### config.mk
export PLATFORM = ihp-sg13g2
export DESIGN_NAME = link_test_ctrl_flat
export DESIGN_NICKNAME = d
export VERILOG_FILES = /design/src/rtl/link_ctrl_pkg.sv /design/src/rtl/link_test_ctrl_if.sv /design/src/rtl/ber_delay_line.sv /design/src/rtl/link_test_ctrl.sv /design/src/flat_wrapper.sv
export SDC_FILE = /design/constraint.sdc
export NUM_CORES = 1
export LEC_CHECK = 0
export BUFFER_PORTS_ARGS = -buffer_cell sg13g2_buf_2
export CAP_MARGIN = 20
export CELL_PAD_IN_SITES_DETAIL_PLACEMENT = 0
export CELL_PAD_IN_SITES_GLOBAL_PLACEMENT = 1
export CORE_ASPECT_RATIO = 1.5
export CORE_MARGIN = 22
export CORE_UTILIZATION = 52
export CTS_BUF_LIST = sg13g2_buf_8
export CTS_CLUSTER_SIZE = 5
export DETAILED_ROUTE_END_ITERATION = 8
export PLACE_DENSITY_LB_ADDON = 0.1
export SYNTH_ARGS = -nofsm -noshare
export SYNTH_HDL_FRONTEND = slang
export SYNTH_SLANG_ARGS = --single-unit
export TNS_END_PERCENT = 100
### constraint.sdc
create_clock -name sys_clk -period 4.56 [get_ports sys_clk]
set_input_delay 0.228 -clock sys_clk [delete_from_list [all_inputs] [get_ports sys_clk]]
set_output_delay 0.228 -clock sys_clk [all_outputs]
set_load 0.02 [all_outputs]
### src/rtl/link_ctrl_pkg.sv
// Shared definitions for the link test controller: state encoding, defaults, saturating increment.
// Latency: n/a (declarations only).
// Backpressure: n/a.
package link_ctrl_pkg;

  typedef enum logic [2:0] {
    IDLE    = 3'd0,
    INIT    = 3'd1,
    FLUSH   = 3'd2,
    SYNC    = 3'd3,
    MEASURE = 3'd4,
    DONE    = 3'd5
  } state_t;

  localparam int INIT_CYC_DEF   = 4;
  localparam int FLUSH_BITS_DEF = 64;
  localparam int MAX_DLY_DEF    = 31;
  localparam int DLY_W_DEF      = 5;
  localparam int SYNC_LEN_DEF   = 32;
  localparam int MEAS_BITS_DEF  = 4096;
  localparam int CNT_W_DEF      = 16;
  localparam int ERR_PERIOD_DEF = 256;

  // Increment v, sticking at the all-ones value of a w-bit counter (w < 32).
  function automatic logic [31:0] sat_inc(input logic [31:0] v, input int w);
    logic [31:0] maxv;
    maxv = (32'd1 << w) - 32'd1;
    return (v >= maxv) ? maxv : v + 32'd1;
  endfunction

endpackage

### src/rtl/link_test_ctrl_if.sv
// Control, bit-stream and result signals between the link test controller and its environment.
// Latency: n/a (wires only).
// Backpressure: none; bit_stb is a one-cycle strobe the controller must accept.
interface link_test_ctrl_if
  import link_ctrl_pkg::*;
#(
  parameter int DLY_W = DLY_W_DEF,
  parameter int CNT_W = CNT_W_DEF
);
  logic             start;
  logic             abort;
  logic             bit_stb;
  logic             ref_bit;
  logic             dec_bit;
  logic             init_tab;
  logic             tx_en;
  logic             has_error;
  logic             busy;
  logic             locked;
  logic             done;
  logic             fail;
  logic [DLY_W-1:0] lock_dly;
  logic [CNT_W-1:0] bit_cnt;
  logic [CNT_W-1:0] err_cnt;

  modport master (
    output start, abort, bit_stb, ref_bit, dec_bit,
    input  init_tab, tx_en, has_error, busy, locked, done, fail, lock_dly, bit_cnt, err_cnt
  );

  modport slave (
    input  start, abort, bit_stb, ref_bit, dec_bit,
    output init_tab, tx_en, has_error, busy, locked, done, fail, lock_dly, bit_cnt, err_cnt
  );
endinterface

### src/rtl/ber_delay_line.sv
// Reference delay line: MAX_DLY+1-bit window of ref_bit (live bit plus MAX_DLY stored), tap mux by sel.
// Latency: tap is combinational; tap[0] is the live ref_bit, tap[d] the bit d strobes earlier.
// Backpressure: none; shifts on every bit_stb regardless of controller state.
module ber_delay_line #(
  parameter int MAX_DLY = 31,
  parameter int DLY_W   = 5
) (
  input  logic             sys_clk,
  input  logic             reset,
  input  logic             bit_stb,
  input  logic             ref_bit,
  input  logic [DLY_W-1:0] sel,
  output logic             tap
);
  logic [MAX_DLY-1:0] hist_q;
  logic [MAX_DLY:0]   win;

  assign win = {hist_q, ref_bit};
  assign tap = win[sel];

  // Shift the newest reference bit in on each strobe; history is cleared only by reset.
  always_ff @(posedge sys_clk or negedge reset) begin
    if (!reset) begin
      hist_q <= '0;
    end else if (bit_stb) begin
      hist_q <= win[MAX_DLY-1:0];
    end
  end
endmodule

### src/rtl/link_test_ctrl.sv
// Link test sequencer + BER monitor: init pulse, channel enable, flush, delay search, error count.
// Latency: all outputs registered, one cycle after the qualifying start/strobe/abort.
// Backpressure: none; optional has_error injection built only when LINK_ERR_INJ_EN is defined.
module link_test_ctrl
  import link_ctrl_pkg::*;
#(
  parameter int INIT_CYC   = INIT_CYC_DEF,
  parameter int FLUSH_BITS = FLUSH_BITS_DEF,
  parameter int MAX_DLY    = MAX_DLY_DEF,
  parameter int DLY_W      = DLY_W_DEF,
  parameter int SYNC_LEN   = SYNC_LEN_DEF,
  parameter int MEAS_BITS  = MEAS_BITS_DEF,
  parameter int CNT_W      = CNT_W_DEF
`ifdef LINK_ERR_INJ_EN
  ,
  parameter int ERR_PERIOD = ERR_PERIOD_DEF
`endif
) (
  input logic             sys_clk,
  input logic             reset,
  link_test_ctrl_if.slave lnk
);
  // One sequencing counter serves INIT cycles, FLUSH strobes, SYNC run length and MEASURE bits.
  localparam int SEQ_W = 16;

  state_t           state_q;
  logic [SEQ_W-1:0] cnt_q;
  logic [DLY_W-1:0] dly_q;
  logic [DLY_W-1:0] lock_dly_q;
  logic [DLY_W-1:0] sel;
  logic             init_tab_q, tx_en_q, busy_q, locked_q, done_q, fail_q;
  logic [CNT_W-1:0] bit_cnt_q, err_cnt_q;
  logic             tap;
  logic             mismatch;

  assign sel      = (state_q == MEASURE) ? lock_dly_q : dly_q;
  assign mismatch = lnk.dec_bit ^ tap;

  ber_delay_line #(
    .MAX_DLY (MAX_DLY),
    .DLY_W   (DLY_W)
  ) u_dly (
    .sys_clk (sys_clk),
    .reset   (reset),
    .bit_stb (lnk.bit_stb),
    .ref_bit (lnk.ref_bit),
    .sel     (sel),
    .tap     (tap)
  );

  // Sequencer FSM; every status output is a register written alongside the state.
  always_ff @(posedge sys_clk or negedge reset) begin
    if (!reset) begin
      state_q    <= IDLE;
      cnt_q      <= '0;
      dly_q      <= '0;
      lock_dly_q <= '0;
      init_tab_q <= 1'b0;
      tx_en_q    <= 1'b0;
      busy_q     <= 1'b0;
      locked_q   <= 1'b0;
      done_q     <= 1'b0;
      fail_q     <= 1'b0;
      bit_cnt_q  <= '0;
      err_cnt_q  <= '0;
    end else if (lnk.abort) begin
      // abort beats everything, including a simultaneous start
      state_q    <= IDLE;
      cnt_q      <= '0;
      dly_q      <= '0;
      lock_dly_q <= '0;
      init_tab_q <= 1'b0;
      tx_en_q    <= 1'b0;
      busy_q     <= 1'b0;
      locked_q   <= 1'b0;
      done_q     <= 1'b0;
      fail_q     <= 1'b0;
      bit_cnt_q  <= '0;
      err_cnt_q  <= '0;
    end else begin
      case (state_q)
        IDLE, DONE: begin
          if (lnk.start) begin
            state_q    <= INIT;
            cnt_q      <= '0;
            dly_q      <= '0;
            lock_dly_q <= '0;
            init_tab_q <= 1'b1;
            tx_en_q    <= 1'b0;
            busy_q     <= 1'b1;
            locked_q   <= 1'b0;
            done_q     <= 1'b0;
            fail_q     <= 1'b0;
            bit_cnt_q  <= '0;
            err_cnt_q  <= '0;
          end
        end
        INIT: begin
          // strobes are ignored here; only the delay line keeps shifting
          if (cnt_q == SEQ_W'(INIT_CYC - 1)) begin
            state_q    <= FLUSH;
            cnt_q      <= '0;
            init_tab_q <= 1'b0;
            tx_en_q    <= 1'b1;
          end else begin
            cnt_q <= cnt_q + 1'b1;
          end
        end
        FLUSH: begin
          if (lnk.bit_stb) begin
            if (cnt_q == SEQ_W'(FLUSH_BITS - 1)) begin
              state_q <= SYNC;
              cnt_q   <= '0;
              dly_q   <= '0;
            end else begin
              cnt_q <= cnt_q + 1'b1;
            end
          end
        end
        SYNC: begin
          if (lnk.bit_stb) begin
            if (!mismatch) begin
              if (cnt_q == SEQ_W'(SYNC_LEN - 1)) begin
                state_q    <= MEASURE;
                cnt_q      <= '0;
                locked_q   <= 1'b1;
                lock_dly_q <= dly_q;
              end else begin
                cnt_q <= cnt_q + 1'b1;
              end
            end else begin
              cnt_q <= '0;
              // the search walks upward only; running out of delays is a failed sync
              if (dly_q == DLY_W'(MAX_DLY)) begin
                state_q <= DONE;
                fail_q  <= 1'b1;
                done_q  <= 1'b1;
                tx_en_q <= 1'b0;
                busy_q  <= 1'b0;
              end else begin
                dly_q <= dly_q + 1'b1;
              end
            end
          end
        end
        MEASURE: begin
          if (lnk.bit_stb) begin
            bit_cnt_q <= CNT_W'(sat_inc(32'(bit_cnt_q), CNT_W));
            if (mismatch) begin
              err_cnt_q <= CNT_W'(sat_inc(32'(err_cnt_q), CNT_W));
            end
            // the final strobe is counted and the window closes on the same edge
            if (cnt_q == SEQ_W'(MEAS_BITS - 1)) begin
              state_q <= DONE;
              done_q  <= 1'b1;
              tx_en_q <= 1'b0;
              busy_q  <= 1'b0;
            end else begin
              cnt_q <= cnt_q + 1'b1;
            end
          end
        end
        default: begin
          state_q <= IDLE;
        end
      endcase
    end
  end

`ifdef LINK_ERR_INJ_EN
  logic has_error_q;

  // One-cycle injection request whenever the measured bit count lands on a multiple of ERR_PERIOD.
  always_ff @(posedge sys_clk or negedge reset) begin
    if (!reset) begin
      has_error_q <= 1'b0;
    end else begin
      has_error_q <= !lnk.abort && (state_q == MEASURE) && lnk.bit_stb &&
                     (((int'(cnt_q) + 1) % ERR_PERIOD) == 0);
    end
  end

  assign lnk.has_error = has_error_q;
`else
  assign lnk.has_error = 1'b0;
`endif

  assign lnk.init_tab = init_tab_q;
  assign lnk.tx_en    = tx_en_q;
  assign lnk.busy     = busy_q;
  assign lnk.locked   = locked_q;
  assign lnk.done     = done_q;
  assign lnk.fail     = fail_q;
  assign lnk.lock_dly = lock_dly_q;
  assign lnk.bit_cnt  = bit_cnt_q;
  assign lnk.err_cnt  = err_cnt_q;
endmodule
### src/flat_wrapper.sv
// flat-port wrapper written by rule: the top's interface ports become plain ports
module link_test_ctrl_flat import link_ctrl_pkg::*;
#(
  parameter int INIT_CYC   = INIT_CYC_DEF,
  parameter int FLUSH_BITS = FLUSH_BITS_DEF,
  parameter int MAX_DLY    = MAX_DLY_DEF,
  parameter int DLY_W      = DLY_W_DEF,
  parameter int SYNC_LEN   = SYNC_LEN_DEF,
  parameter int MEAS_BITS  = MEAS_BITS_DEF,
  parameter int CNT_W      = CNT_W_DEF

)
  (sys_clk, reset, lnk_start, lnk_abort, lnk_bit_stb, lnk_ref_bit, lnk_dec_bit, lnk_init_tab, lnk_tx_en, lnk_has_error, lnk_busy, lnk_locked, lnk_done, lnk_fail, lnk_lock_dly, lnk_bit_cnt, lnk_err_cnt);
  link_test_ctrl_if #(.DLY_W(DLY_W), .CNT_W(CNT_W)) lnk_i ();
  input logic sys_clk;
  input logic reset;
  input wire logic [$bits(lnk_i.start)-1:0] lnk_start;
  input wire logic [$bits(lnk_i.abort)-1:0] lnk_abort;
  input wire logic [$bits(lnk_i.bit_stb)-1:0] lnk_bit_stb;
  input wire logic [$bits(lnk_i.ref_bit)-1:0] lnk_ref_bit;
  input wire logic [$bits(lnk_i.dec_bit)-1:0] lnk_dec_bit;
  output wire logic [$bits(lnk_i.init_tab)-1:0] lnk_init_tab;
  output wire logic [$bits(lnk_i.tx_en)-1:0] lnk_tx_en;
  output wire logic [$bits(lnk_i.has_error)-1:0] lnk_has_error;
  output wire logic [$bits(lnk_i.busy)-1:0] lnk_busy;
  output wire logic [$bits(lnk_i.locked)-1:0] lnk_locked;
  output wire logic [$bits(lnk_i.done)-1:0] lnk_done;
  output wire logic [$bits(lnk_i.fail)-1:0] lnk_fail;
  output wire logic [$bits(lnk_i.lock_dly)-1:0] lnk_lock_dly;
  output wire logic [$bits(lnk_i.bit_cnt)-1:0] lnk_bit_cnt;
  output wire logic [$bits(lnk_i.err_cnt)-1:0] lnk_err_cnt;
  assign lnk_i.start = lnk_start;
  assign lnk_i.abort = lnk_abort;
  assign lnk_i.bit_stb = lnk_bit_stb;
  assign lnk_i.ref_bit = lnk_ref_bit;
  assign lnk_i.dec_bit = lnk_dec_bit;
  assign lnk_init_tab = lnk_i.init_tab;
  assign lnk_tx_en = lnk_i.tx_en;
  assign lnk_has_error = lnk_i.has_error;
  assign lnk_busy = lnk_i.busy;
  assign lnk_locked = lnk_i.locked;
  assign lnk_done = lnk_i.done;
  assign lnk_fail = lnk_i.fail;
  assign lnk_lock_dly = lnk_i.lock_dly;
  assign lnk_bit_cnt = lnk_i.bit_cnt;
  assign lnk_err_cnt = lnk_i.err_cnt;
  link_test_ctrl #(.INIT_CYC(INIT_CYC), .FLUSH_BITS(FLUSH_BITS), .MAX_DLY(MAX_DLY), .DLY_W(DLY_W), .SYNC_LEN(SYNC_LEN), .MEAS_BITS(MEAS_BITS), .CNT_W(CNT_W)) u_core (.sys_clk(sys_clk), .reset(reset), .lnk(lnk_i));
endmodule
==> qor.yml, run 1 <==
tightestPinTransition_ps: 489
htreeDepth: 4
ant_nets: 0
area_growth_pct: 7.45
drtIter0Drc: 239
cts_hold_buf: 0
clock_sinks: 98
cts_setup_buffers: 0
wire_per_inst_um: 26.8
fmaxAchievable_mhz: 365
yosys-top-cells-count: "98 x dfrbpq_1, 66 x o21ai_1, 61 x a21oi_1"
ys_seq_elements: 98
maxCapViolCount: 0
die_x_um: 160
worstSetupPathType: "reg2reg"
fanout_violations: 1
path_buf_inv: 3
routed_via_density: 6.70
min_period_ps: 2740
synth_top_area_share_pct: 45.5
worstPathArrival_ps: 2850
setup-tns-final_ps: 0
fin_nets: 730
multiInputGateArea_um2: 5030
cp_max_fo: 8
clk_latency_ps: 230
grtUsageTotal_pct: 7.85
synthCells: 658
grt_max_degree: 17
fin_crit_sh_pct: 60.1
start_util_pct: 53.4
maxSlewViolCount: 0
dpl.hpwl_mm: 15.1
cts_tree: "done"
slowest_delay_ps: 380
fillerInstances: 1099
seq_area_um2: 4800
syn_area_per_cell_um2: 16.0
ctsLongestPathBuffers: 2
hold_path_class: "in2reg"
hold_viol_final: 0
crit_required_ps: 4670
synth_area_um2: 10500
diodes: 0
path_clk_slew_ps: 30
cp_cell_sequence: "buf_1, nor2_2, o21ai_1, mux4_1, a21oi_1, nand4_1, xnor2_1, buf_1, nand3_1, buf_1, nand3_1, o21ai_1"
num_vias: 4927
grt_overflow: 0
port_buffers: 49
p_leak_nw: 575
fp.coreArea_um2: 19800
synth_nets: 665
powerDensity_nw_per_um2: 226
start_kind: "flop"
skew_ps: 6.93
grt_pass1_wl_mm: 32.3
firstDrtPassIters: 4
irDropWorstVdd_mv: 3.82
rsz0062_at_grt: "no"
synth_ff_type: "dfrbpq_1"
path_delay_family: "simple AND/OR/NAND/NOR gates"
yosysMostFrequentCell: "dfrbpq_1"
crit_top_cell: "buf_1"
num_rows: 45
violations: "fanout limit"
ios: 51
cp-end-kind: "flop"
die_y_um: 218
route.detailed.drc: 0
yosysWarnings: 1
final-setup-viol-count: 0
post_cts_resized: 0
dieArea_um2: 35000
hold-worst-slack_ps: 196
cts_buffers: 17
wirelength_mm: 19.7
ys_top_cells_by_area: "dfrbpq_1 46%, mux2_1 8.6%, o21ai_1 5.7%"
place.gp.congestion: 0.526
root_buffer: "buf_8"
antenna_found_initial: 0
ys_seq_area_share_pct: 45.5
yosysTopAreaCell: "dfrbpq_1"
drive_above_1_share_pct: 10.1
grt_pass1_vias: 4926
max_slew_margin_pct: 80.5
cp_slowest_cell: "xnor2_1"
taps: 0
status: "complete, but fails checks"
synth.distinct_cells: 36
-- power by group --
part	internal [mW]	switching (mW)
logic	0.253	0.347
clock network	0.281	0.220
registers	1.37	0.0972
-- state kept, by name, summed over array words and instances (netlist names) --
name and count:
u_core.lnk.busy 1, u_core.state_q 3, u_core.lnk.done 1, u_core.u_dly.hist_q 31, u_core.lnk.tx_en 1, u_core.lnk.bit_cnt 16, u_core.lnk.lock_dly 5, u_core.lnk.err_cnt 16
u_core.lnk.init_tab 1, u_core.dly_q 5, u_core.lnk.locked 1, u_core.cnt_q 16, u_core.lnk.fail 1
-- placed cells by master, fill, tap and decap left out, types with 2 or more instances in the layout --
| cell | instances |
|---|---|
| dfrbpq_1 | 98 |
| o21ai_1 | 66 |
| a21oi_1 | 61 |
| nand2_1 | 56 |
| buf_1 | 54 |
| mux2_1 | 50 |
| buf_2 | 49 |
| inv_1 | 48 |
| nand3_1 | 35 |
| nor2_1 | 30 |
| a21o_1 | 25 |
| nor3_1 | 24 |
| buf_8 | 17 |
| nand4_1 | 15 |
| and2_1 | 13 |
| nor4_1 | 11 |
| a22oi_1 | 9 |
| and3_1 | 8 |
| and4_1 | 8 |
| nor2b_1 | 7 |
| a221oi_1 | 7 |
| xor2_1 | 6 |
| nand2b_1 | 6 |
| or3_1 | 5 |
| or2_1 | 5 |
| xnor2_1 | 4 |
| or4_1 | 4 |
| mux4_1 | 3 |
| nor2b_2 | 2 |
| nor2_2 | 2 |
| a21oi_2 | 2 |
| nand3b_1 | 2 |
-- worst register-to-register path, stage delays in order, from the launching register on --
cell	delay, ps
dfrbpq_1	200
buf_1	170
nor2_2	140
o21ai_1	370
mux4_1	330
a21oi_1	90
nand4_1	200
xnor2_1	380
buf_1	240
nand3_1	220
buf_1	190
nand3_1	80
o21ai_1	50
-- cell families (layout without fill, tap and decap cells) --
logic type | after synthesis | after routing | synth area share, %
and+or+nand+nor | 235 | 235 | 20.5
DFF | 98 | 98 | 45.5
AOI/OAI and AO/OA | 170 | 170 | 16.1
xor gates and xnor gates | 10 | 10 | 1.38
buffers and inverters | 91 | 168 | 6.76
other | 1 | 1 | 0.0688
muxes | 53 | 53 | 9.69
-- area by class of cell --
cell class                 instances  share of cell area, %
multi-input combinational        468                   44.3
sequential                        98                   42.4
timing repair buffer             103                   7.38
clock buffer                      17                   3.54
inverter                          34                   1.63
clock inverter                    14                  0.672
tie                                1                 0.0640
-- final timing paths --
check / startpoint / end / slack (ps) / cells past startpoint
worst max-delay path: u_core.state_q[1]$_DFFE_PN0P_ / u_core.lnk.lock_dly[3]$_DFFE_PN0P_ / 1820 / 12
worst min-delay path: lnk_ref_bit / u_core.u_dly.hist_q[0]$_DFFE_PN0P_ / 200 / 2
worst max register to register: u_core.state_q[1]$_DFFE_PN0P_ / u_core.lnk.lock_dly[3]$_DFFE_PN0P_ / 1820 / 12
worst min register to register: u_core.lnk.init_tab$_DFFE_PN0P_ / u_core.lnk.init_tab$_DFFE_PN0P_ / 290 / 2
max in group asynchronous: reset / u_core.cnt_q[5]$_DFFE_PN0P_ / 3150 / 6
min in group asynchronous: reset / u_core.lnk.err_cnt[2]$_DFFE_PN0P_ / 220 / 1
-- stage by stage --
step                utilization [%]  power, mW  instance area [um2]  instances  worst slack (ps)
CTS                            57.4       2.58                11300        735              1820
finish                         57.4       2.56                11300        735              1820
floorplan                         -       1.94                10500        658              2610
detailed placement             54.9       2.07                10900        704              1840
global placement               54.9       2.06                10900        704              1960
global route                   57.4       2.69                11300        735              1570
-- routing by layer --
metal   up-vias  global-route usage, %  wire, um  part of all wire (%)
Metal5        -                      0         0                     0
Metal1     2546                      -         -                     -
Metal4        0                 0.0389       850                   4.3
Metal3      125                   10.9      8060                    41
Metal2     2256                   21.8     10800                    55
Power figures use the tool's default switching activity.
==> inputs of run 2 (changes only) <==
--- a/config.mk
+++ b/config.mk
@@ -11,7 +11,7 @@
 export CELL_PAD_IN_SITES_GLOBAL_PLACEMENT = 1
 export CORE_ASPECT_RATIO = 1.5
 export CORE_MARGIN = 22
-export CORE_UTILIZATION = 52
+export CORE_UTILIZATION = 45
 export CTS_BUF_LIST = sg13g2_buf_8
 export CTS_CLUSTER_SIZE = 5
 export DETAILED_ROUTE_END_ITERATION = 8
==> constraint.sdc (replaced) <==
create_clock -name sys_clk -period 2.5 [get_ports sys_clk]
set_input_delay 0.125 -clock sys_clk [delete_from_list [all_inputs] [get_ports sys_clk]]
set_output_delay 0.125 -clock sys_clk [all_outputs]
set_load 0.02 [all_outputs]
==> qor.yml, run 2 (synthesis results as in run 1) <==
top_layer: "Metal4"
dpl.hpwl_mm: 16.1  # +7.0%
grt_overflow: 0  # unchanged
routed_via_density: 6.74  # +0.50%
cts_buffers: 17  # unchanged
rsz0062_at_grt: "no"
fp.coreArea_um2: 23100  # +17%
wl_metal3_mm: 8.57  # +6.3%
tightestPinTransition_ps: 343  # -147 ps
wirelength_mm: 20.9  # +6.0%
dp_slack_ps: 192  # -1650 ps
start_kind: "flop"
dp.cells: 718  # +2.0%
maxCapViolCount: 0  # unchanged
taps: 0  # unchanged
drive_above_1_share_pct: 10.8  # +0.70 points
die_x_um: 169  # +5.4%
place.gp.congestion: 0.496  # -5.8%
hold_start: "lnk_ref_bit"
diodes: 0  # unchanged
path_clk_slew_ps: 40  # about the same
num_rows: 49  # +8.9%
final_util_pct: 49.8  # -7.6 points
irDropWorstVdd_mv: 5.08  # +33%
firstDrtPassIters: 4  # unchanged
finalInstanceArea_um2: 11500  # +1.5%
fillerInstances: 1383  # +26%
worstSetupPathType: "reg2reg"
ant_nets: 0  # unchanged
start_util_pct: 45.6  # -7.8 points
setup-tns-final_ps: 0  # unchanged
fin_crit_sh_pct: 92.2  # +32 points
route.detailed.drc: 0  # unchanged
ios: 51  # unchanged
ctsLongestPathBuffers: 2  # unchanged
final-setup-viol-count: 0  # unchanged
port_buffers: 49  # unchanged
fmaxAchievable_mhz: 434  # +19%
fin_nets: 747  # +2.3%
largest_reg_flops: 31  # unchanged
regMostFlops: "u_core.u_dly.hist_q"
p_leak_nw: 772  # +34%
root_buffer: "buf_8"
area_growth_pct: 9.07
timing.rr.start: "u_core.state_q[2]$_DFFE_PN0P_"
crit_required_ps: 2600  # -2070 ps
fin_cells: 752  # +2.3%
min_period_ps: 2300  # -438 ps
multiInputGateArea_um2: 5030  # unchanged
grt_pass1_wl_mm: 33.2  # +3.0%
clk_latency_ps: 240  # about the same
clock_sinks: 98  # unchanged
max_slew_margin_pct: 86.3  # +5.8 points
grtUsageTotal_pct: 7.31  # -0.54 points
hold_viol_final: 0  # unchanged
maxSlewViolCount: 0  # unchanged
die_y_um: 232  # +6.0%
htreeDepth: 4  # unchanged
metal4_length_um: 925  # +8.8%
num_vias: 5066  # +2.8%
status: "complete, but fails checks"
grt_pass1_vias: 5001  # +1.5%
grt_max_degree: 17  # unchanged
worstPathArrival_ps: 2410  # -440 ps
place_area_um2: 11000  # +1.3%
wirelength_metal2_mm: 11.4  # +5.5%
seq_area_um2: 4800  # unchanged
hold_path_class: "in2reg"
drtIter0Drc: 313  # +31%
dieArea_um2: 39100  # +12%
violations: "fanout limit"
mostFrequentLayoutCells: "98 x dfrbpq_1, 66 x o21ai_1, 64 x buf_1"
startpoint: "u_core.state_q[2]$_DFFE_PN0P_"
cts_tree: "done"
powerDensity_nw_per_um2: 415  # +83%
fin_ws_ps: 195  # -1620 ps
wire_per_inst_um: 27.8  # +3.6%
skew_ps: 5.62  # -1.31 ps
fanout_violations: 1  # unchanged
final_common_cell: "dfrbpq_1"
antenna_found_initial: 0  # unchanged
cp_max_fo: 8  # unchanged
cp-end-kind: "flop"
[run 2: cell types whose count changed in the layout (fill, tap and decap cells not counted)]
cell	delta
buf_1	+10
buf_8	+2
buf_4	+1
buf_2	+4
[run 2: cell type report]
cell class | instances | share of cell area, %
multi-input cells | 468 | 43.7
clock buffers | 17 | 3.49
clock inverters | 14 | 0.662
tie cells | 1 | 0.0631
repair buffers | 120 | 8.75
flip-flops and latches | 98 | 41.7
inverters | 34 | 1.61
[run 2: timing repair]
action,CTS,global route
gates resized for setup,0,2
hold buffers,0,0
setup buffers,0,3
setup endpoints to repair,0,4
[run 2: metrics by stage]
stage	power [mW]	hold slack (ps)
4_1_cts	4.80	76.3
5_1_grt	5.02	71.1
2_1_floorplan	3.54	222
6_report	4.77	94.1
3_5_place_dp	3.85	288
3_3_place_gp	3.85	279
[run 2: layer usage]
layer / up-vias / global-route usage, %
Metal5: - / 0
Metal4: 0 / 0.0341
Metal3: 134 / 10.4
Metal2: 2346 / 19.8
Metal1: 2586 / -
[run 2: report_power, final]
part	internal, mW	switching, mW
clock network	0.513	0.423
logic	0.510	0.655
registers	2.49	0.181
[run 2: worst paths after layout]
kind	endpoint	slack (ps)	depth (start not counted)
max in group asynchronous	u_core.dly_q[4]$_DFFE_PN0P_	1680	4
max	u_core.lnk.err_cnt[1]$_DFFE_PN0P_	200	14
min reg2reg	u_core.lnk.bit_cnt[6]$_DFFE_PN0P_	300	2
max reg2reg	u_core.lnk.err_cnt[1]$_DFFE_PN0P_	200	14
min in group asynchronous	u_core.u_dly.hist_q[2]$_DFFE_PN0P_	150	1
min	u_core.u_dly.hist_q[0]$_DFFE_PN0P_	90	2
[run 2: critical path: stages (launching register included)]
cell      delay [ps]
dfrbpq_1         240
nor2b_2          230
buf_1            150
and3_1           200
nor2_1           100
mux2_1           140
a22oi_1           80
nand4_1          200
xnor2_1          190
buf_8            120
nor2_2           120
buf_2            170
buf_1            110
nand2b_1          70
o21ai_1           40
==> inputs of run 3 (changes only) <==
--- a/config.mk
+++ b/config.mk
@@ -11,11 +11,13 @@
 export CELL_PAD_IN_SITES_GLOBAL_PLACEMENT = 1
 export CORE_ASPECT_RATIO = 1.5
 export CORE_MARGIN = 22
-export CORE_UTILIZATION = 45
+export CORE_UTILIZATION = 40
 export CTS_BUF_LIST = sg13g2_buf_8
 export CTS_CLUSTER_SIZE = 5
 export DETAILED_ROUTE_END_ITERATION = 8
+export HOLD_SLACK_MARGIN = 0.12
 export PLACE_DENSITY_LB_ADDON = 0.1
+export REMOVE_ABC_BUFFERS = 1
 export SYNTH_ARGS = -nofsm -noshare
 export SYNTH_HDL_FRONTEND = slang
 export SYNTH_SLANG_ARGS = --single-unit
==> qor.yml, run 3 (synthesis results as in run 1) <==
antenna_found_initial: 0  # unchanged
hold_start: "lnk_start"
ant_nets: 0  # unchanged
worstPathArrival_ps: 2390  # -20 ps
fanout_violations: 1  # unchanged
taps: 0  # unchanged
wirelength_mm: 21.9  # +4.7%
grt_overflow: 0  # unchanged
powerDensity_nw_per_um2: 412  # -0.62%
final_common_cell: "dfrbpq_1"
cp_max_fo: 8  # unchanged
root_buffer: "buf_8"
metal4_length_um: 968  # +4.6%
hold_viol_final: 0  # unchanged
worst_r2r_path_depth: 15  # +1
htreeDepth: 4  # unchanged
status: "complete, but fails checks"
start_util_pct: 40.5  # -5.1 points
die_x_um: 177  # +4.5%
largest_reg_flops: 31  # unchanged
tightestPinTransition_ps: 323  # -19.5 ps
num_vias: 5053  # -0.26%
mostFrequentLayoutCells: "98 x dfrbpq_1, 67 x buf_1, 66 x o21ai_1"
port_buffers: 49  # unchanged
maxSlewViolCount: 0  # unchanged
start_kind: "flop"
grtUsageTotal_pct: 7.03  # -0.28 points
rsz0062_at_grt: "no"
ios: 51  # unchanged
firstDrtPassIters: 4  # unchanged
path_clk_slew_ps: 30  # about the same
fin_crit_sh_pct: 91.5  # -0.69 points
hold_path_class: "in2reg"
crit_required_ps: 2600  # about the same
dieArea_um2: 42900  # +9.6%
cp-end-kind: "flop"
grt_pass1_vias: 5102  # +2.0%
fin_nets: 750  # +0.40%
final-setup-viol-count: 0  # unchanged
die_y_um: 243  # +4.9%
timing.rr.end: "u_core.lnk.lock_dly[3]$_DFFE_PN0P_"
hold-worst-slack_ps: 234  # +139 ps
whs_endpoint: "u_core.lnk.init_tab$_DFFE_PN0P_"
ctsLongestPathBuffers: 2  # unchanged
final_util_pct: 44.2  # -5.6 points
fillerInstances: 1623  # +17%
grt_pass1_wl_mm: 34.5  # +3.7%
route.detailed.drc: 0  # unchanged
fin_cells: 755  # +0.40%
fmaxAchievable_mhz: 437  # +0.76%
dp.cells: 719  # +0.14%
cts_tree: "done"
max_slew_margin_pct: 87.1  # +0.78 points
fp.coreArea_um2: 26000  # +13%
routed_via_density: 6.69  # -0.65%
regToRegSetupSlack_ps: 210  # +20 ps
drive_above_1_share_pct: 10.6  # -0.18 points
num_rows: 52  # +6.1%
skew_ps: 4.93  # -0.684 ps
cts_buffers: 17  # unchanged
area_growth_pct: 9.07  # unchanged
timing.rr.start: "u_core.state_q[2]$_DFFE_PN0P_"
regMostFlops: "u_core.u_dly.hist_q"
drtIter0Drc: 288  # -8.0%
grt_max_degree: 17  # unchanged
wl_metal3_mm: 8.86  # +3.4%
maxCapViolCount: 0  # unchanged
dpl.hpwl_mm: 16.8  # +4.1%
p_leak_nw: 950  # +23%
hold_depth: 4  # +2
place.gp.congestion: 0.489  # -1.4%
clock_sinks: 98  # unchanged
finalPower_mw: 4.74  # -0.62%
violations: "fanout limit"
irDropWorstVdd_mv: 4.18  # -18%
worstSetupPathType: "reg2reg"
wire_per_inst_um: 29.0  # +4.3%
diodes: 0  # unchanged
clk_latency_ps: 230  # about the same
min_period_ps: 2290  # -17.4 ps
wirelength_metal2_mm: 12.0  # +5.8%
## run 3: where the power goes
group	total [mW]	internal, mW	switching (mW)
clock network	0.934	0.513	0.420
registers	2.68	2.49	0.186
logic	1.13	0.483	0.650
total	4.74	3.49	1.26
## run 3: final cells by class
class,instances,area (um2),share of cell area [%]
clock buffer,17,401,3.49
clock inverter,14,76.2,0.662
inverter,34,185,1.61
multi-input combinational,468,5030,43.7
sequential,98,4800,41.7
tie,1,7.26,0.0631
timing repair buffer,123,1010,8.75
## run 3: critical path: stages, from the launching register on
cell and delay (ps):
dfrbpq_1 220, buf_1 130, nand2b_2 110, nor2_2 90, buf_1 160, mux2_1 200
mux2_1 120, a22oi_1 100, nand4_1 200, xnor2_1 180, buf_1 140, nand3_1 60
buf_4 110, buf_1 160, nand3_1 120, o21ai_1 60
## run 3: metrics by stage
stage	setup TNS (ps)	worst slack [ps]	area, um2
final	0	213	11500
after detailed placement	0	149	11000
after CTS	0	152	11500
after floorplan	-615	-86.0	10000
after global placement	0	266	11000
after global routing	0	16.8	11500
## run 3: worst max-delay path by stage
stage	start	endpoint	slack [ps]
floorplan	u_core.state_q[1]$_DFFE_PN0P_	u_core.lnk.lock_dly[0]$_DFFE_PN0P_	-90
detailed placement	u_core.state_q[2]$_DFFE_PN0P_	u_core.lnk.lock_dly[4]$_DFFE_PN0P_	150
global placement	u_core.state_q[2]$_DFFE_PN0P_	u_core.lnk.err_cnt[1]$_DFFE_PN0P_	270
global route	u_core.state_q[2]$_DFFE_PN0P_	u_core.dly_q[3]$_DFFE_PN0P_	20
finish	u_core.state_q[2]$_DFFE_PN0P_	u_core.lnk.lock_dly[3]$_DFFE_PN0P_	210
CTS	u_core.state_q[2]$_DFFE_PN0P_	u_core.lnk.lock_dly[4]$_DFFE_PN0P_	150
## run 3: repair_timing
action	CTS	global route
setup buffers	0	4
endpoints found under the setup margin	0	13
resized for setup	0	2
hold buffers	1	0
hold endpoints to repair	1	0
## run 3: per-layer routing
metal / GRT usage, % / up-vias / part of all wire (%)
Metal2: 19.1 / 2349 / 55
Metal5: 0 / - / 0
Metal1: - / 2588 / -
Metal3: 9.92 / 116 / 41
Metal4: 0.255 / 0 / 4.4
